This design was run with modified .lib files in place of the original ASAP7 PDK's. Gate delays, capacitances and power were changed (see the excerpt below), so these are not the results of the original ASAP7. The PDK's .lef, .gds and wire RC files are unchanged.

===== src/rtl/game_pkg.sv =====
// Shared constants for the counting-game input path.
// Latency: n/a (declarations only).
// Backpressure: n/a (no flow control).
//
// Holds the button-FSM state encoding and the default debounce / long-press
// durations (50 MHz system clock) used by game_input_cond and btn_debounce.
package game_pkg;

    // Button FSM state encoding, shared so the game FSM and debug tooling
    // can decode the debounce state if it is ever exported.
    localparam logic [1:0] RELEASED     = 2'd0;
    localparam logic [1:0] PRESS_WAIT   = 2'd1;
    localparam logic [1:0] PRESSED      = 2'd2;
    localparam logic [1:0] RELEASE_WAIT = 2'd3;

    // 20 ms debounce window and 2 s long press at 50 MHz.
    localparam int DEB_CYCLES_DEF  = 1000000;
    localparam int LONG_CYCLES_DEF = 100000000;

endpackage


===== src/rtl/btn_debounce.sv =====
// Single push-button conditioner: 2-flop sync, debounce FSM, one-cycle press pulse.
// Latency: press_pulse appears DEB_CYCLES+2 cycles after the raw level settles.
// Backpressure: none; pulses are fire-and-forget.
//
// Ports:
//   clk, rst (sync, active-low) | btn_raw: asynchronous active-high button
//   press_pulse: one cycle per accepted press | long_pulse: once per long hold
// Optional: GAME_INPUT_LONGPRESS_EN builds the long-hold counter when LONG_EN=1;
// otherwise long_pulse is a constant 0.
module btn_debounce
    import game_pkg::*;
#(
    parameter int DEB_CYCLES  = DEB_CYCLES_DEF,
    parameter int LONG_CYCLES = LONG_CYCLES_DEF,
    parameter bit LONG_EN     = 1'b0
) (
    input  logic clk,
    input  logic rst,
    input  logic btn_raw,
    output logic press_pulse,
    output logic long_pulse
);

    localparam int CW = $clog2(DEB_CYCLES);
    localparam logic [CW-1:0] CNT_MAX = CW'(DEB_CYCLES - 1);

    logic          sync_meta;
    logic          sync_btn;
    logic [1:0]    state;
    logic [CW-1:0] cnt;

    // Keeps the long-press configuration referenced in every build flavour.
    logic long_cfg_unused;
    assign long_cfg_unused = LONG_EN ^ (LONG_CYCLES > 1);

    always_ff @(posedge clk) begin
        if (!rst) begin
            sync_meta   <= 1'b0;
            sync_btn    <= 1'b0;
            state       <= RELEASED;
            cnt         <= '0;
            press_pulse <= 1'b0;
        end else begin
            sync_meta   <= btn_raw;
            sync_btn    <= sync_meta;
            press_pulse <= 1'b0;
            case (state)
                RELEASED: begin
                    if (sync_btn) begin
                        state <= PRESS_WAIT;
                        cnt   <= '0;
                    end
                end
                PRESS_WAIT: begin
                    // A bounce back to 0 abandons the press attempt.
                    if (!sync_btn) begin
                        state <= RELEASED;
                    end else if (cnt == CNT_MAX) begin
                        state       <= PRESSED;
                        press_pulse <= 1'b1;
                    end else begin
                        cnt <= cnt + 1'b1;
                    end
                end
                PRESSED: begin
                    if (!sync_btn) begin
                        state <= RELEASE_WAIT;
                        cnt   <= '0;
                    end
                end
                RELEASE_WAIT: begin
                    // Returning to PRESSED on a bounce means no second pulse.
                    if (sync_btn) begin
                        state <= PRESSED;
                    end else if (cnt == CNT_MAX) begin
                        state <= RELEASED;
                    end else begin
                        cnt <= cnt + 1'b1;
                    end
                end
                default: state <= RELEASED;
            endcase
        end
    end

`ifdef GAME_INPUT_LONGPRESS_EN
    if (LONG_EN) begin : g_long
        localparam int LW = $clog2(LONG_CYCLES);
        localparam logic [LW-1:0] LONG_MAX = LW'(LONG_CYCLES - 1);

        logic [LW-1:0] long_cnt;
        logic          long_done;

        // Counts only while PRESSED; holds through release bounces and only
        // re-arms once the button is fully released.
        always_ff @(posedge clk) begin
            if (!rst) begin
                long_cnt   <= '0;
                long_done  <= 1'b0;
                long_pulse <= 1'b0;
            end else begin
                long_pulse <= 1'b0;
                if (state == PRESSED) begin
                    if (long_cnt == LONG_MAX) begin
                        if (!long_done) begin
                            long_pulse <= 1'b1;
                            long_done  <= 1'b1;
                        end
                    end else begin
                        long_cnt <= long_cnt + 1'b1;
                    end
                end else if (state == RELEASED || state == PRESS_WAIT) begin
                    long_cnt  <= '0;
                    long_done <= 1'b0;
                end
            end
        end
    end else begin : g_no_long
        assign long_pulse = 1'b0;
    end
`else
    assign long_pulse = 1'b0;
`endif

endmodule


===== src/rtl/game_input_cond.sv =====
// Counting-game input conditioner: clean press pulses and a debounced switch word.
// Latency: DEB_CYCLES+2 cycles from a settled raw level to pulse / sw_stable update.
// Backpressure: none; all outputs are registered one-shot pulses or levels.
//
// Ports:
//   clk, rst (sync, active-low)
//   btn_start_raw, btn_restart_raw, sw_raw[7:0]: asynchronous raw inputs
//   start_pulse, restart_pulse: one cycle per accepted press
//   sw_stable[7:0], sw_changed: debounced switch word and its update strobe
//   power_off_pulse: sw_stable[7] fell 1->0 | long_restart_pulse: long hold
// Optional: GAME_INPUT_LONGPRESS_EN enables long_restart_pulse (else tied 0).
module game_input_cond
    import game_pkg::*;
#(
    parameter int DEB_CYCLES  = DEB_CYCLES_DEF,
    parameter int LONG_CYCLES = LONG_CYCLES_DEF
) (
    input  logic       clk,
    input  logic       rst,
    input  logic       btn_start_raw,
    input  logic       btn_restart_raw,
    input  logic [7:0] sw_raw,
    output logic       start_pulse,
    output logic       restart_pulse,
    output logic [7:0] sw_stable,
    output logic       sw_changed,
    output logic       power_off_pulse,
    output logic       long_restart_pulse
);

    localparam int CW = $clog2(DEB_CYCLES);
    localparam logic [CW-1:0] CNT_MAX = CW'(DEB_CYCLES - 1);

    logic start_long_unused;

    btn_debounce #(
        .DEB_CYCLES (DEB_CYCLES),
        .LONG_CYCLES(LONG_CYCLES),
        .LONG_EN    (1'b0)
    ) u_start (
        .clk        (clk),
        .rst        (rst),
        .btn_raw    (btn_start_raw),
        .press_pulse(start_pulse),
        .long_pulse (start_long_unused)
    );

    btn_debounce #(
        .DEB_CYCLES (DEB_CYCLES),
        .LONG_CYCLES(LONG_CYCLES),
        .LONG_EN    (1'b1)
    ) u_restart (
        .clk        (clk),
        .rst        (rst),
        .btn_raw    (btn_restart_raw),
        .press_pulse(restart_pulse),
        .long_pulse (long_restart_pulse)
    );

    // The switch bank is debounced as one word: any bit moving restarts the
    // window, so a multi-bit change is only accepted once every bit settles.
    logic [7:0]    sw_meta;
    logic [7:0]    sw_sync;
    logic [7:0]    sw_prev;
    logic [CW-1:0] sw_cnt;

    always_ff @(posedge clk) begin
        if (!rst) begin
            sw_meta         <= '0;
            sw_sync         <= '0;
            sw_prev         <= '0;
            sw_cnt          <= '0;
            sw_stable       <= '0;
            sw_changed      <= 1'b0;
            power_off_pulse <= 1'b0;
        end else begin
            sw_meta         <= sw_raw;
            sw_sync         <= sw_meta;
            sw_prev         <= sw_sync;
            sw_changed      <= 1'b0;
            power_off_pulse <= 1'b0;
            if (sw_sync == sw_stable) begin
                sw_cnt <= '0;
            end else if (sw_sync != sw_prev) begin
                sw_cnt <= '0;
            end else if (sw_cnt == CNT_MAX) begin
                sw_stable       <= sw_sync;
                sw_changed      <= 1'b1;
                power_off_pulse <= sw_stable[7] & ~sw_sync[7];
            end else begin
                sw_cnt <= sw_cnt + 1'b1;
            end
        end
    end

endmodule

===== config.mk =====
export PLATFORM = asap7
export DESIGN_NAME = game_input_cond
export DESIGN_NICKNAME = d
export VERILOG_FILES = /design/src/rtl/game_pkg.sv /design/src/rtl/btn_debounce.sv /design/src/rtl/game_input_cond.sv
export SDC_FILE = /design/constraint.sdc
export NUM_CORES = 1
export LEC_CHECK = 0
export ABC_CLOCK_PERIOD_IN_PS = 295
export BUFFER_PORTS_ARGS = -buffer_cell BUFx2_ASAP7_75t_R
export CAP_MARGIN = 20
export CORE_MARGIN = 0.75
export CORE_UTILIZATION = 55
export CORNER = TC
export DETAILED_ROUTE_END_ITERATION = 12
export GPL_TIMING_DRIVEN = 0
export MAX_ROUTING_LAYER = M5
export PLACE_DENSITY = 0.75
export SLEW_MARGIN = 20
export SYNTH_ARGS = -nofsm -noshare
export SYNTH_HDL_FRONTEND = slang
export SYNTH_SLANG_ARGS = --single-unit
export TC_NLDM_LIB_FILES = /design/modified/asap7sc7p5t_AO_RVT_TT_nldm_211120.lib /design/modified/asap7sc7p5t_INVBUF_RVT_TT_nldm_220122.lib /design/modified/asap7sc7p5t_OA_RVT_TT_nldm_211120.lib /design/modified/asap7sc7p5t_SIMPLE_RVT_TT_nldm_211120.lib /design/modified/asap7sc7p5t_SEQ_RVT_TT_nldm_220123.lib

===== constraint.sdc =====
# times in ps, capacitances in fF
create_clock -name clk -period 295 [get_ports clk]
set_clock_uncertainty 20 [all_clocks]
set_input_delay 29.5 -clock clk [delete_from_list [all_inputs] [get_ports clk]]
set_output_delay 29.5 -clock clk [all_outputs]
set_load 2 [all_outputs]

===== asap7_excerpts/config.mk =====
# Some lines of asap7/config.mk
# The design's config.mk overrides what is set with ?=.
export DONT_USE_CELLS          = *x1p*_ASAP7* *xp*_ASAP7*
export DONT_USE_CELLS          += SDF* ICG*
export IO_PLACER_H             ?= M4
export IO_PLACER_V             ?= M5
export MIN_ROUTING_LAYER       ?= M2
export MIN_CLK_ROUTING_LAYER   ?= M4
export MAX_ROUTING_LAYER       ?= M7

===== asap7_excerpts/tech.lef =====
# Some lines of asap7/lef/asap7_tech_1x_201209.lef
LAYER M2
  TYPE ROUTING ;
  DIRECTION HORIZONTAL ;
  WIDTH 0.018 ;
  PITCH 0.045 0.036 ;
END M2
LAYER M3
  TYPE ROUTING ;
  DIRECTION VERTICAL ;
  PITCH 0.036 ;
  WIDTH 0.018 ;
END M3
LAYER M4
  TYPE ROUTING ;
  DIRECTION HORIZONTAL ;
  PITCH 0.048 ;
  WIDTH 0.024 ;
END M4
LAYER M5
  TYPE ROUTING ;
  DIRECTION VERTICAL ;
  PITCH 0.048 ;
  WIDTH 0.024 ;
END M5
LAYER M6
  TYPE ROUTING ;
  DIRECTION HORIZONTAL ;
  PITCH 0.064 ;
  WIDTH 0.032 ;
END M6
LAYER M7
  TYPE ROUTING ;
  DIRECTION VERTICAL ;
  PITCH 0.064 ;
  WIDTH 0.032 ;
  TYPE ROUTING ;
  DIRECTION VERTICAL ;
END M7
# Some lines of asap7/lef/asap7sc7p5t_28_R_1x_220121a.lef
SITE asap7sc7p5t
  CLASS CORE ;
  SIZE 0.054 BY 0.270 ;
END asap7sc7p5t

===== asap7_excerpts/setRC.tcl =====
# Some lines of asap7/setRC.tcl
# Resistance in kohm and capacitance in fF, per um of wire. Final timing uses extracted values instead.
set_layer_rc -layer M2 -resistance 4.62311E-02 -capacitance 1.84542E-01
set_layer_rc -layer M3 -resistance 3.63251E-02 -capacitance 1.53955E-01
set_layer_rc -layer M4 -resistance 2.03083E-02 -capacitance 1.89434E-01
set_layer_rc -layer M5 -resistance 1.93005E-02 -capacitance 1.71593E-01
set_layer_rc -layer M6 -resistance 1.18619E-02 -capacitance 1.76146E-01
set_layer_rc -layer M7 -resistance 1.25311E-02 -capacitance 1.47030E-01
set_wire_rc -signal -resistance 3.23151E-02 -capacitance 1.73323E-01
set_wire_rc -clock -resistance 5.13971E-02 -capacitance 1.44549E-01

===== asap7_excerpts/modified/cells.lib =====
/* modified .lib: these are not the original PDK's values */
/* Excerpt of the modified library that the flow read. Cells: for some kinds of gate, the type with
   the most total area after synthesis of run 1. Some cells of the worst setup path after layout of
   run 1 are included. Delay tables are given for some arcs of that path, cut to the rows and
   columns near its slews and loads. Of an arc's conditions, only those that set its delay on the
   path are kept. Further tables are examples, with their first few index points only. Units and
   nominal conditions, the same in each file, are given once. Everything else is left out. */
/* /design/modified/asap7sc7p5t_AO_RVT_TT_nldm_211120.lib (modified) */
library (asap7sc7p5t_AO_RVT_TT_nldm_211120) {
  delay_model : table_lookup;
  capacitive_load_unit (1,ff);
  leakage_power_unit : "1pW";
  time_unit : "1ps";
  voltage_unit : "1V";
  input_threshold_pct_fall : 50;
  input_threshold_pct_rise : 50;
  nom_voltage : 0.7;
  output_threshold_pct_fall : 50;
  output_threshold_pct_rise : 50;
  slew_lower_threshold_pct_fall : 10;
  slew_lower_threshold_pct_rise : 10;
  slew_upper_threshold_pct_fall : 90;
  slew_upper_threshold_pct_rise : 90;
  lu_table_template (delay_template_7x7_x1) {
    variable_1 : input_net_transition;
    variable_2 : total_output_net_capacitance;
  }
  cell (AO21x1_ASAP7_75t_R) {
    area : 0.08748;
    leakage_power () {
      value : 114.053;
    }
    pin (Y) {
      direction : output;
      function : "(A1 * A2) + (B)";
      timing () {
        related_pin : "A1";
        timing_sense : positive_unate;
        timing_type : combinational;
        cell_rise (delay_template_7x7_x1) {
          index_1 ("5, 10");
          index_2 ("0.72, 1.44, 2.88");
          values ( \
            "9.42396, 11.2736, 14.6347", \
            "10.0502, 11.8989, 15.2569" \
          );
        }
      }
    }
    pin (A1) {
      direction : input;
      capacitance : 0.633868;
    }
    pin (A2) {
      direction : input;
      capacitance : 0.649823;
    }
    pin (B) {
      direction : input;
      capacitance : 0.65064;
    }
  }
}
/* /design/modified/asap7sc7p5t_INVBUF_RVT_TT_nldm_220122.lib (modified) */
library (asap7sc7p5t_INVBUF_RVT_TT_nldm_211120) {
  lu_table_template (delay_template_7x7_x1) {
    variable_1 : input_net_transition;
    variable_2 : total_output_net_capacitance;
  }
  power_lut_template (power_template_7x7_x1) {
    variable_1 : input_transition_time;
    variable_2 : total_output_net_capacitance;
  }
  cell (BUFx2_ASAP7_75t_R) {
    area : 0.0729;
    leakage_power () {
      value : 128.24;
    }
    pin (Y) {
      direction : output;
      function : "A";
      internal_power () {
        related_pin : "A";
        rise_power (power_template_7x7_x1) {
          index_1 ("5, 10, 20");
          index_2 ("1.44, 2.88, 5.76");
          values ( \
            "0.182483, 0.191209, 0.199089", \
            "0.178655, 0.186657, 0.195581", \
            "0.170689, 0.175797, 0.181527" \
          );
        }
      }
    }
    pin (A) {
      direction : input;
      capacitance : 0.475508;
    }
  }
  cell (BUFx3_ASAP7_75t_R) {
    area : 0.08748;
    pin (Y) {
      direction : output;
      function : "A";
      timing () {
        related_pin : "A";
        timing_sense : positive_unate;
        timing_type : combinational;
        cell_fall (delay_template_7x7_x1) {
          index_1 ("5, 10, 20, 40");
          index_2 ("2.88, 5.76, 11.52");
          values ( \
            "14.15, 16.969, 21.9566", \
            "15.4248, 18.2427, 23.2472", \
            "18.1773, 20.9796, 25.8571", \
            "22.9182, 25.8134, 30.8365" \
          );
        }
      }
    }
    pin (A) {
      direction : input;
      capacitance : 0.560335;
    }
  }
  cell (INVx1_ASAP7_75t_R) {
    area : 0.04374;
    leakage_power () {
      value : 61.3906;
    }
    pin (Y) {
      direction : output;
      function : "!A";
      timing () {
        related_pin : "A";
        timing_sense : negative_unate;
        timing_type : combinational;
        cell_rise (delay_template_7x7_x1) {
          index_1 ("5, 10");
          index_2 ("0.72, 1.44, 2.88");
          values ( \
            "3.52265, 5.01904, 7.94351", \
            "4.43667, 5.92411, 8.82958" \
          );
        }
      }
    }
    pin (A) {
      direction : input;
      capacitance : 0.477345;
    }
  }
}
/* /design/modified/asap7sc7p5t_OA_RVT_TT_nldm_211120.lib (modified) */
library (asap7sc7p5t_OA_RVT_TT_nldm_211120) {
  lu_table_template (delay_template_7x7_x1) {
    variable_1 : input_net_transition;
    variable_2 : total_output_net_capacitance;
  }
  cell (OAI21x1_ASAP7_75t_R) {
    area : 0.11664;
    leakage_power () {
      value : 102.262;
    }
    pin (Y) {
      direction : output;
      function : "(!A1 * !A2) + (!B)";
      timing () {
        related_pin : "A1";
        timing_sense : negative_unate;
        timing_type : combinational;
        cell_rise (delay_template_7x7_x1) {
          index_1 ("5, 10, 20");
          index_2 ("0.72, 1.44, 2.88");
          values ( \
            "8.47191, 10.8087, 15.4465", \
            "9.71585, 12.0761, 16.7432", \
            "12.2961, 14.7789, 19.4621" \
          );
        }
      }
    }
    pin (A1) {
      direction : input;
      capacitance : 0.8343;
    }
    pin (A2) {
      direction : input;
      capacitance : 0.714373;
    }
    pin (B) {
      direction : input;
      capacitance : 0.938018;
    }
  }
}
/* /design/modified/asap7sc7p5t_SIMPLE_RVT_TT_nldm_211120.lib (modified) */
library (asap7sc7p5t_SIMPLE_RVT_TT_nldm_211120) {
  lu_table_template (delay_template_7x7_x1) {
    variable_1 : input_net_transition;
    variable_2 : total_output_net_capacitance;
  }
  power_lut_template (power_template_7x7_x1) {
    variable_1 : input_transition_time;
    variable_2 : total_output_net_capacitance;
  }
  cell (AND2x2_ASAP7_75t_R) {
    area : 0.08748;
    leakage_power () {
      value : 157.275;
    }
    pin (Y) {
      direction : output;
      function : "(A * B)";
      internal_power () {
        related_pin : "B";
        rise_power (power_template_7x7_x1) {
          index_1 ("5, 10, 20");
          index_2 ("1.44, 2.88");
          values ( \
            "0.152334, 0.159231", \
            "0.149392, 0.156213", \
            "0.144092, 0.148051" \
          );
        }
      }
    }
    pin (A) {
      direction : input;
      capacitance : 0.401161;
    }
    pin (B) {
      direction : input;
      capacitance : 0.436847;
    }
  }
  cell (AND2x4_ASAP7_75t_R) {
    area : 0.1458;
    pin (Y) {
      direction : output;
      function : "(A * B)";
      timing () {
        related_pin : "B";
        timing_sense : positive_unate;
        timing_type : combinational;
        cell_fall (delay_template_7x7_x1) {
          index_1 ("5, 10");
          index_2 ("2.88, 5.76");
          values ( \
            "11.5392, 13.4494", \
            "12.5705, 14.5017" \
          );
        }
      }
    }
    pin (A) {
      direction : input;
      capacitance : 0.848941;
    }
    pin (B) {
      direction : input;
      capacitance : 0.818726;
    }
  }
  cell (NAND2x1_ASAP7_75t_R) {
    area : 0.08748;
    leakage_power () {
      value : 108.57;
    }
    pin (Y) {
      direction : output;
      function : "(!A) + (!B)";
      timing () {
        related_pin : "A";
        timing_sense : negative_unate;
        timing_type : combinational;
        cell_rise (delay_template_7x7_x1) {
          index_1 ("5, 10");
          index_2 ("0.72, 1.44, 2.88");
          values ( \
            "6.22626, 8.00478, 11.4737", \
            "7.2555, 9.0924, 12.5497" \
          );
        }
      }
    }
    pin (A) {
      direction : input;
      capacitance : 1.0793;
    }
    pin (B) {
      direction : input;
      capacitance : 1.07946;
    }
  }
  cell (NOR2x1_ASAP7_75t_R) {
    area : 0.08748;
    leakage_power () {
      value : 72.2153;
    }
    pin (Y) {
      direction : output;
      function : "(!A * !B)";
      timing () {
        related_pin : "A";
        timing_sense : negative_unate;
        timing_type : combinational;
        cell_rise (delay_template_7x7_x1) {
          index_1 ("5, 10, 20");
          index_2 ("0.72, 1.44");
          values ( \
            "5.60268, 7.29635", \
            "6.51035, 8.2174", \
            "7.95149, 9.85099" \
          );
        }
      }
    }
    pin (A) {
      direction : input;
      capacitance : 1.06144;
    }
    pin (B) {
      direction : input;
      capacitance : 1.07821;
    }
  }
  cell (OR3x1_ASAP7_75t_R) {
    area : 0.08748;
    leakage_power () {
      value : 93.8472;
    }
    pin (Y) {
      direction : output;
      function : "(A) + (B) + (C)";
      timing () {
        related_pin : "C";
        timing_sense : positive_unate;
        timing_type : combinational;
        cell_fall (delay_template_7x7_x1) {
          index_1 ("10, 20, 40");
          index_2 ("1.44, 2.88, 5.76");
          values ( \
            "24.8298, 29.352, 37.1515", \
            "26.4133, 30.9167, 38.7417", \
            "29.243, 33.7776, 41.5805" \
          );
        }
      }
    }
    pin (A) {
      direction : input;
      capacitance : 0.461377;
    }
    pin (B) {
      direction : input;
      capacitance : 0.431388;
    }
    pin (C) {
      direction : input;
      capacitance : 0.431611;
    }
  }
  cell (TIELOx1_ASAP7_75t_R) {
    area : 0.04374;
    leakage_power () {
      value : 1.70526;
    }
    pin (L) {
      direction : output;
      function : "0";
    }
  }
  cell (XNOR2x1_ASAP7_75t_R) {
    area : 0.17496;
    pin (Y) {
      direction : output;
      function : "(A * B) + (!A * !B)";
      timing () {
        related_pin : "B";
        timing_sense : positive_unate;
        timing_type : combinational;
        when : "A";
        cell_fall (delay_template_7x7_x1) {
          index_1 ("10, 20, 40");
          index_2 ("0.72, 1.44");
          values ( \
            "13.615, 15.3337", \
            "16.1142, 17.8356", \
            "20.232, 21.9852" \
          );
        }
      }
    }
    pin (A) {
      direction : input;
      capacitance : 1.44358;
    }
    pin (B) {
      direction : input;
      capacitance : 1.44053;
    }
  }
  cell (XOR2x2_ASAP7_75t_R) {
    area : 0.16038;
    leakage_power () {
      value : 191.436;
    }
    pin (Y) {
      direction : output;
      function : "(A * !B) + (!A * B)";
    }
    pin (A) {
      direction : input;
      capacitance : 0.874795;
    }
    pin (B) {
      direction : input;
      capacitance : 0.923429;
    }
  }
}
/* /design/modified/asap7sc7p5t_SEQ_RVT_TT_nldm_220123.lib (modified) */
library (asap7sc7p5t_SEQ_RVT_TT_nldm_220123) {
  lu_table_template (delay_template_7x7) {
    variable_1 : input_net_transition;
    variable_2 : total_output_net_capacitance;
  }
  power_lut_template (passive_power_template_7x1) {
    variable_1 : input_transition_time;
  }
  cell (DFFHQNx1_ASAP7_75t_R) {
    area : 0.2916;
    leakage_power () {
      value : 156.221;
    }
    pin (QN) {
      direction : output;
      function : "IQN";
      timing () {
        related_pin : "CLK";
        timing_sense : non_unate;
        timing_type : rising_edge;
        cell_fall (delay_template_7x7) {
          index_1 ("20, 40");
          index_2 ("0.72, 1.44, 2.88, 5.76");
          values ( \
            "29.2359, 32.2709, 37.0935, 44.3028", \
            "32.5057, 35.536, 40.3576, 47.5681" \
          );
        }
      }
    }
    pin (CLK) {
      direction : input;
      capacitance : 0.50322;
      internal_power () {
        when : "(!D * !QN)";
        fall_power (passive_power_template_7x1) {
          index_1 ("5, 10, 20");
          values ( \
            "0.734511, 0.730118, 0.722568" \
          );
        }
      }
    }
    pin (D) {
      direction : input;
      capacitance : 0.592351;
    }
    ff (IQN,IQNN) {
      clocked_on : "CLK";
      next_state : "!D";
    }
  }
}

The following results are with the modified .lib, not the original.
# Yosys cells after proc, flatten, opt, wreduce, memory -nomap -nowiden

Cells that the tools add are included.

Flip-flop bits (word level): 104
Bits of input ports: 12
Word-level logic and storage cells: 89
Output and inout port bits: 13

Bitwise operators: 6
Multiplexer cells: 29
Eq/ne operators: 23
Add/subtract/negate cells: 3
Reduce and logical (&&, ||, !) cells: 11

Operators with widths:

| cell                                                | number |
|---|---|
| two-way mux 20 bit                                  | 10 |
| one-hot mux 20 bit (4 select lines)                 | 2 |
| adder 20 x 1 -> 20 bit, second input constant       | 3 |
| equality test 20 bit, second input constant         | 3 |
| two-way mux 2 bit                                   | 12 |
| one-hot mux 2 bit (4 select lines)                  | 2 |
| AND reduction 4 bit                                 | 4 |
| AND reduction 3 bit                                 | 3 |
| equality test 2 bit, second input constant          | 4 |
| equality test 8 bit                                 | 1 |
| != test 2 x 1 -> 1 bit, second input constant       | 4 |
| != test 2 bit, second input constant                | 4 |
| != test 8 bit                                       | 1 |
| != test 3 x 1 -> 1 bit, second input constant       | 2 |
| != test 3 bit, second input constant                | 2 |
| NOT 1 bit                                           | 5 |
| equality test 2 x 1 -> 1 bit, second input constant | 2 |
| zero test 2 bit                                     | 2 |
| OR reduction 4 bit                                  | 1 |
| two-way mux 1 bit                                   | 3 |
| OR reduction 3 bit                                  | 1 |
| AND 1 bit                                           | 1 |

# Longest topological paths before layout

Gate-level depths: netlist of run 1.

Depth after elaboration: 4
Depth in mapped cells: 9
Mapped depth without buffers: 6

# By module

Synthesis of run 1 repeated with hierarchy kept, for this count alone.

Cell total of the unflattened synthesis: 495
Area total of the unflattened synthesis: 69.430 um^2

Modules (own cells, without submodules):

| module          | instances | sequential area each (um^2) | cells an instance | area each (um^2) |
|---|---|---|---|---|
| btn_debounce    | 2         | 7.290                       | 138               | 18.094 |
| game_input_cond | 1         | 15.746                      | 219               | 33.242 |

# Least setup slack after synthesis of run 1

No wires, ideal clock.

Path kind: register to register
Start point: register u_start.cnt[2]
End point: register u_start.cnt[19]
Library setup time: 2.6 ps
Path slack: 55.7 ps
Required time: 272.4 ps
Cell stages (with the launch flop): 8
Buffers on the path: 1
Data arrival time: 216.7 ps
Clock period less this slack: 239.3 ps
Cell sequence: DFFHQNx1 OR5x1 OR3x1 OR5x1 BUFx3 OR5x1 XNOR2x1 AND2x4

Cells in the longest elaborated chain, start to end: 4
Elaborated cells on any way between the ends: 6
Those cells by class: 1 x add/sub; 1 x eq/ne; 4 x mux

RTL lines:

| element                                                               | line                                   | RTL |
|---|---|---|
| start: declaration                                                    | btn_debounce.sv:30                     | `logic [CW-1:0] cnt;` |
| start signal: assignment                                              | btn_debounce.sv:62                     | `cnt <= cnt + 1'b1;` |
| start signal: assignment                                              | btn_debounce.sv:78                     | `cnt <= cnt + 1'b1;` |
| adder 20 x 1 -> 20 bit / equality test 20 bit (equally long branches) | n/a                                    |  |
| two-way mux 20 bit *                                                  | btn_debounce.sv:58, btn_debounce.sv:75 |  |
| two-way mux 20 bit (on tied branches)                                 | btn_debounce.sv:73, btn_debounce.sv:56 |  |
| one-hot mux 20 bit (4 select lines) *                                 | btn_debounce.sv:47                     | `case (state)` |

Mark *: on every way between the ends. The rest lies on a longest branch, timed or not. The select of a mux whose other input is x is not followed.
A chain may end at the register's enable or synchronous reset.

# Final worst setup path of run 1

Ends and elaborated chain as after synthesis.

# The excerpt's cells in the synthesized netlist of run 1

Cells by type:

| cell type        | number | area of all instances (um^2) |
|---|---|---|
| DFFHQNx1         | 104    | 30.326 |
| AND2x2           | 60     | 5.249 |
| BUFx2            | 45     | 3.280 |
| XOR2x2           | 19     | 3.047 |
| INVx1            | 58     | 2.537 |
| NAND2x1          | 29     | 2.537 |
| OR3x1            | 27     | 2.362 |
| OAI21x1          | 20     | 2.333 |
| NOR2x1           | 13     | 1.137 |
| AO21x1           | 4      | 0.350 |
| XNOR2x1          | 2      | 0.350 |
| AND2x4           | 1      | 0.146 |
| BUFx3            | 1      | 0.087 |
| TIELOx1          | 1      | 0.044 |
| other types (12) | 135    | 14.551 |
| total            | 519    | 68.336 |

# Worst setup path after layout of run 1, arc by arc

With extracted wires. A load is pins plus wire; the timer also models wire resistance, so a delay can differ from the table's value at that load.

Path kind: register to register
Clock arrival at the launching flip-flop: 48.2 ps

Arcs:

| cell type | arc       | edge in and out | input wire delay (ps) | slew at the input (ps) | fanout | load (fF) | arc delay (ps) |
|---|---|---|---|---|---|---|---|
| DFFHQNx1  | CLK -> QN | rise -> fall    | 0.0                   | 24.2                   | 4      | 2.82      | 37.4 |
| OR5x1     | C -> Y    | fall -> fall    | 0.4                   | 20.4                   | 4      | 2.43      | 42.3 |
| OR3x1     | C -> Y    | fall -> fall    | 0.2                   | 22.2                   | 6      | 3.50      | 32.7 |
| OR5x1     | C -> Y    | fall -> fall    | 0.5                   | 24.0                   | 1      | 0.59      | 35.0 |
| BUFx3     | A -> Y    | fall -> fall    | 0.0                   | 11.3                   | 6      | 4.49      | 17.1 |
| OR5x1     | E -> Y    | fall -> fall    | 0.4                   | 11.9                   | 1      | 1.57      | 39.5 |
| XNOR2x1   | B -> Y    | fall -> fall    | 0.1                   | 17.3                   | 1      | 0.86      | 15.8 |
| AND2x4    | B -> Y    | fall -> fall    | 0.1                   | 8.7                    | 1      | 0.67      | 10.8 |

Data arrival time: 280.6 ps
Required time: 322.4 ps
Path slack: 41.9 ps

The following results are with the modified .lib, not the original.
==> key figures, run 1 <==
Status
  – Status: complete, no violations

Routing
  – Final wirelength: 998 um
  – Routed wl M4: 46 um
  – DRC viols: 0
  – M3 routed WL: between 500 and 600 um
  – Vias: between 4000 and 5000
  – Pre-antenna DRT Iters: 3
  – M2 wire length: 433 um
  – Number of antenna-violating nets in the routed design: 0
  – Drt wl/cell: 1.49 um
  – DR vias/cell: approximately 6.3
  – Starting DRC count in detailed routing: 71

Clocking
  – Worst-skew pair later-pin latency: 49 ps
  – Cts repair resizes: 0
  – CTS tree: done
  – Sink Count: 104
  – Postcts setup bufs: 0
  – H-tree depth: 3
  – Cts hold-fix bufs: 31
  – Root buf cell: BUFx4
  – Clock transition at path regs: around 26 ps
  – Clock buffer count from CTS: 9
  – Max clock buf depth: 2

Placed design
  – Dpl hpwl: ~700 um
  – Pre-CTS setup slack: around 47 ps
  – Inst Count DP: ~620
  – Buffers on Ports: 23
  – Routability cong.: 0.524

Layout
  – Fin nets: between 500 and 600
  – Commonest non-fill, non-tap cell in the layout: DFFHQNx1
  – Finished Layout Cells: 671
  – # diodes: 0
  – Share of post-route cells with drive strength above 1: a little over two fifths
  – Area Overhead vs Synth: 12.9%
  – Commonest non-fill, non-tap cells in the layout: DFFHQNx1 (104), BUFx2 (99), AND2x2 (60)
  – End-of-flow core utilization: between 60% and 70%

Power and ir drop
  – Worst vdd ir: 10600 uV
  – Leakage: around 64 nW
  – PnR Total Power: approximately 0.00084 W
  – PD cells: about 11000 nW/um2

Floorplan
  – Core area: ~120 um2
  – Initial Util: 55.5%
  – Die area: around 160 um2
  – Overall die width: ~13 um
  – FP Rows: 41
  – I/O pins: 25
  – Die Span Y: about 13 um

Setup path
  – Setup crit start kind: flip-flop
  – Class of the most critical setup path: flip-flop to flip-flop
  – Required time of the critical path: around 320 ps
  – Critical Path Sink Type: flip-flop
  – Origin of the critical flop-to-flop path: u_start.cnt[2]
  – Worst Setup SP: u_start.cnt[2]
  – Crit path arrival time: ~280 ps
  – Worst Path Max Fanout: 6

Synthesis
  – Yosys cell types: 26
  – Seq cells post-synth: between 100 and 150
  – Synth Cell Area: about 68 um2
  – Yosys warns: 1
  – Cells after Synth: between 500 and 600
  – Synth Area per Inst: about 0.13 um2
  – Register area share after synthesis: 44.4%
  – Post-Syn Nets: roughly 530

STA
  – Final worst slack: 41.9 ps
  – Fmax: between 3 and 4 GHz
  – RSZ-0062 raised after global routing: no
  – Max Slew Vio Count: 0
  – Crit path time final: about 250 ps
  – Final period util: 85.8%
  – Final-report hold violation count: 0
  – Final setup fails: 0
  – Worst slew pin tran: ~44 ps
  – Worst rel slew slack: between 80% and 90%
  – Setup Total Neg Slack: 0 ps

Job
  – Max cap viols: 0

Min path
  – Worst min-delay path category: primary input to flip-flop
  – Hold Crit Start: sw_raw[4]

Global routing
  – Gr usage total: 10.4%
  – Overflow after GRT: 0
  – Largest net degree at the start of global routing: 20
  – First-pass GRT wire length: ~1.7 mm
  – Number of global-route vias before repair: 4064
## registers in the layout, indices dropped and copies added, names as in the netlist, 2 cells and up
name and flops:
sw_stable 8, u_start.state 2, u_restart.cnt 20, u_start.cnt 20, sw_prev 8, sw_sync 8
u_restart.state 2, sw_meta 8, sw_cnt 20
## path summary, 6_finish.rpt
check,cells past startpoint,slack (ps),end
max,7,42,u_start.cnt[19]
min,5,8,sw_meta[4]
max reg2reg,7,42,u_start.cnt[19]
min reg2reg,2,10,u_start.sync_btn
## cell families after synthesis
kind of cell | after synthesis | synth area share [%]
AO/OA/AOI/OAI | 57 | 9.26
XOR/XNOR | 37 | 8.73
buffers and inverters | 104 | 8.64
flip-flops | 104 | 44.4
other | 1 | 0.0640
AND/OR/NAND/NOR | 216 | 28.9
## power breakdown
part	internal, W	total [W]	switching (W)
clock network	0.000101	0.000262	0.000162
registers	0.000536	0.000539	0.00000297
logic	0.0000210	0.0000370	0.0000159
## cell usage after synthesis
cell type	instances	share of area (%)
OAI21x1	20	3.4
AND2x4	1	0.21
OR3x1	27	3.5
XNOR2x1	2	0.51
BUFx2	45	4.8
NAND2x1	29	3.7
OR2x2	16	2.0
AND5x1	1	0.17
OA21x2	14	2.1
AO32x1	3	0.51
OA211x2	15	2.6
AND3x1	30	3.8
NAND3x1	1	0.23
INVx1	58	3.7
XOR2x2	19	4.5
OR4x1	16	2.4
OR5x1	11	1.9
AOI21x1	1	0.17
XNOR2x2	16	3.8
DFFHQNx1	104	44
AND4x1	11	1.6
BUFx3	1	0.13
TIELOx1	1	0.064
AND2x2	60	7.7
AO21x1	4	0.51
NOR2x1	13	1.7
## final cells by class
class	count	area, um2
clock buffers	10	1.24
clock inverters	6	1.22
plain buffers	46	3.37
repair buffers	54	3.94
well taps	82	2.39
inverters	58	2.54
fillers	588	46.0
tie cells	1	0.0437
multi-input cells	310	32.1
flip-flops and latches	104	30.3
## worst max-delay path, stage by stage (launching register included)
cell and delay [ps]:
DFFHQNx1 37, OR5x1 42, OR3x1 33, OR5x1 35
BUFx3 17, OR5x1 40, XNOR2x1 16, AND2x4 11
## routing by layer
metal	vias up	part of all wire (%)	track usage, %
M1	1807	-	-
M2	2276	43	18.4
M3	128	50	16.4
M4	21	4.6	2.16
M5	0	1.5	1.66
M6	0	0	-
M7	-	0	-
## through the flow
step / area [um2] / hold slack (ps)
floorplan: 68.3 / 12.8
global placement: 72.4 / 13.0
detailed placement: 72.4 / 13.0
CTS: 77.1 / 6.57
global route: 77.1 / 5.48
finish: 77.1 / 8.22
Note: power is estimated with default switching activity, not from simulation.
==> run 2: changes to the inputs <==
--- a/config.mk
+++ b/config.mk
@@ -14,7 +14,7 @@
 export DETAILED_ROUTE_END_ITERATION = 12
 export GPL_TIMING_DRIVEN = 0
 export MAX_ROUTING_LAYER = M5
-export PLACE_DENSITY = 0.75
+export PLACE_DENSITY = 0.86
 export SLEW_MARGIN = 20
 export SYNTH_ARGS = -nofsm -noshare
 export SYNTH_HDL_FRONTEND = slang
The following results are with the modified .lib, not the original.
==> run 2 against run 1 <==
Die area unchanged. Final cell count is 0.15% lower. First-iteration DRC count rose by 2.8%. Non-clock buffer count is the same. Register-to-register slack hardly changed. Setup slack worse by 1.5 ps. Utilization fell by 0.31 points. Clock-buffer cell count grew 2. Wire length increased by 3.2%. Critical path depth unchanged. Worst hold slack gained 0.83 ps.
==> key figures, run 2 (synthesized netlist as in run 1, its figures left out) <==
Floorplan
  – FP Rows: 41 (unchanged)
  – Overall die width: 12.6 um (unchanged)
  – Die area: 160 um2 (unchanged)
  – I/O pins: 25 (unchanged)
  – Initial Util: 55.5% (unchanged)
  – Die Span Y: 12.6 um (unchanged)
  – Core area: 123 um2 (unchanged)

Clocking
  – H-tree depth: 3 (unchanged)
  – Root buf cell: BUFx4
  – Postcts setup bufs: 0 (unchanged)
  – Sink Count: 104 (unchanged)
  – Clock transition at path regs: 24 ps (-2 ps)
  – Worst-skew pair later-pin latency: 50 ps (about the same)
  – Clock buffer count from CTS: 9 (unchanged)
  – Max clock buf depth: 2 (unchanged)
  – CTS tree: done

Layout
  – Share of post-route cells with drive strength above 1: 43.5% (-0.096 points)
  – Commonest non-fill, non-tap cells in the layout: DFFHQNx1 (104), BUFx2 (99), AND2x2 (60)
  – Commonest non-fill, non-tap cell in the layout: DFFHQNx1
  – Area Overhead vs Synth: 12.3%
  – Largest regs: sw_cnt x20, u_restart.cnt x20, u_start.cnt x20
  – Fin nets: 596 (unchanged)
  – # diodes: 0 (unchanged)

STA
  – Final period util: 86.3% (+0.51 points)
  – Fmax: 3.93 GHz (-0.59%)
  – Worst slew pin tran: 40.3 ps (-4.16 ps)
  – RSZ-0062 raised after global routing: no
  – Max Slew Vio Count: 0 (unchanged)
  – Setup Total Neg Slack: 0 ps (unchanged)
  – Final-report hold violation count: 0 (unchanged)
  – Final setup fails: 0 (unchanged)
  – Worst rel slew slack: 87.4% (+1.3 points)
  – Crit path time final: 255 ps (+1.49 ps)
  – Final hold slack: 9.05 ps (+0.828 ps)

Setup path
  – Required time of the critical path: 323 ps (about the same)
  – Setup crit start kind: flip-flop
  – Critical Path Sink Type: flip-flop
  – Crit path arrival time: 282 ps (+2 ps)
  – Worst Path Max Fanout: 6 (unchanged)
  – Class of the most critical setup path: flip-flop to flip-flop

Power and ir drop
  – Leakage: 63.7 nW (-0.88%)
  – Worst vdd ir: 6890 uV (-35%)
  – PD cells: 10800 nW/um2 (-0.52%)
  – PnR Total Power: 0.000830 W (-1.0%)

Placed design
  – Buffers on Ports: 23 (unchanged)
  – Dpl hpwl: 723 um (+6.0%)
  – Routability cong.: 0.599 (+14%)

Routing
  – Final wirelength: 1.03 mm (+3.2%)
  – Starting DRC count in detailed routing: 73 (+2.8%)
  – DR vias/cell: 6.32 (+0.27%)
  – Drt wl/cell: 1.54 um (+3.4%)
  – DRC viols: 0 (unchanged)
  – Vias: 4237 (+0.12%)
  – Routed wl M4: 54 um (+17%)
  – M2 wire length: 409 um (-5.5%)
  – Pre-antenna DRT Iters: 4 (+1)
  – Number of antenna-violating nets in the routed design: 0 (unchanged)
  – M3 routed WL: 549 um (+9.1%)

Min path
  – Worst min-delay path category: primary input to flip-flop

Global routing
  – Gr usage total: 10.9% (+0.53 points)
  – Largest net degree at the start of global routing: 17 (-15%)
  – Number of global-route vias before repair: 4296 (+5.7%)
  – Overflow after GRT: 0 (unchanged)
  – First-pass GRT wire length: 1.78 mm (+3.1%)

Job
  – Max cap viols: 0 (unchanged)

Status
  – Status: complete, no violations
## run 2: per-layer routing
metal  vias to the layer above  GRT usage (%)  share of wire, %
M7                           -              -                 0
M6                           0              -                 0
M5                           0           1.63               1.6
M4                          19           2.83               5.2
M3                         150           18.7                53
M2                        2262           17.3                40
M1                        1806              -                 -
## run 2: power by group
| part | total [W] | switching (W) | internal [W] |
|---|---|---|---|
| Combinational | 0.0000369 | 0.0000158 | 0.0000210 |
| Clock | 0.000254 | 0.000146 | 0.000108 |
| Sequential | 0.000540 | 0.00000307 | 0.000536 |
## run 2: through the flow
| step | area [um2] | std cells | utilization (%) | setup WS [ps] |
|---|---|---|---|---|
| floorplan | 68.3 | 519 | - | 55.7 |
| global placement | 72.4 | 624 | 58.8 | 48.3 |
| detailed placement | 72.4 | 624 | 58.8 | 45.3 |
| CTS | 76.7 | 670 | 62.3 | 40.5 |
| global route | 76.7 | 670 | 62.3 | 33.7 |
| finish | 76.7 | 670 | 62.3 | 40.4 |
## run 2: critical path, stage by stage (launching register included)
cell	delay, ps
DFFHQNx1	37
OR5x1	43
OR3x1	32
OR5x1	36
BUFx3	18
OR5x1	39
XNOR2x1	16
AND2x4	11
## run 2: cell type report
class | count | area [um2]
fill | 571 | 46.4
multi-input combinational | 310 | 32.1
sequential | 104 | 30.3
timing repair buffer | 54 | 3.94
buffer | 46 | 3.37
inverter | 58 | 2.54
tap | 82 | 2.39
clock buffer | 12 | 1.53
clock inverter | 3 | 0.554
tie | 1 | 0.0437
## run 2: repair_timing
action	4_1_cts	5_1_grt
gates resized for setup	0	0
hold buffers	31	0
hold endpoints to repair	11	0
## run 2: worst paths after layout
path,start,endpoint,slack (ps),depth (start not counted)
max reg2reg,u_start.cnt[2],u_start.cnt[19],40,7
min reg2reg,sw_meta[5],sw_sync[5],10,2
max,u_start.cnt[2],u_start.cnt[19],40,7
min,btn_start_raw,u_start.sync_meta,9,5
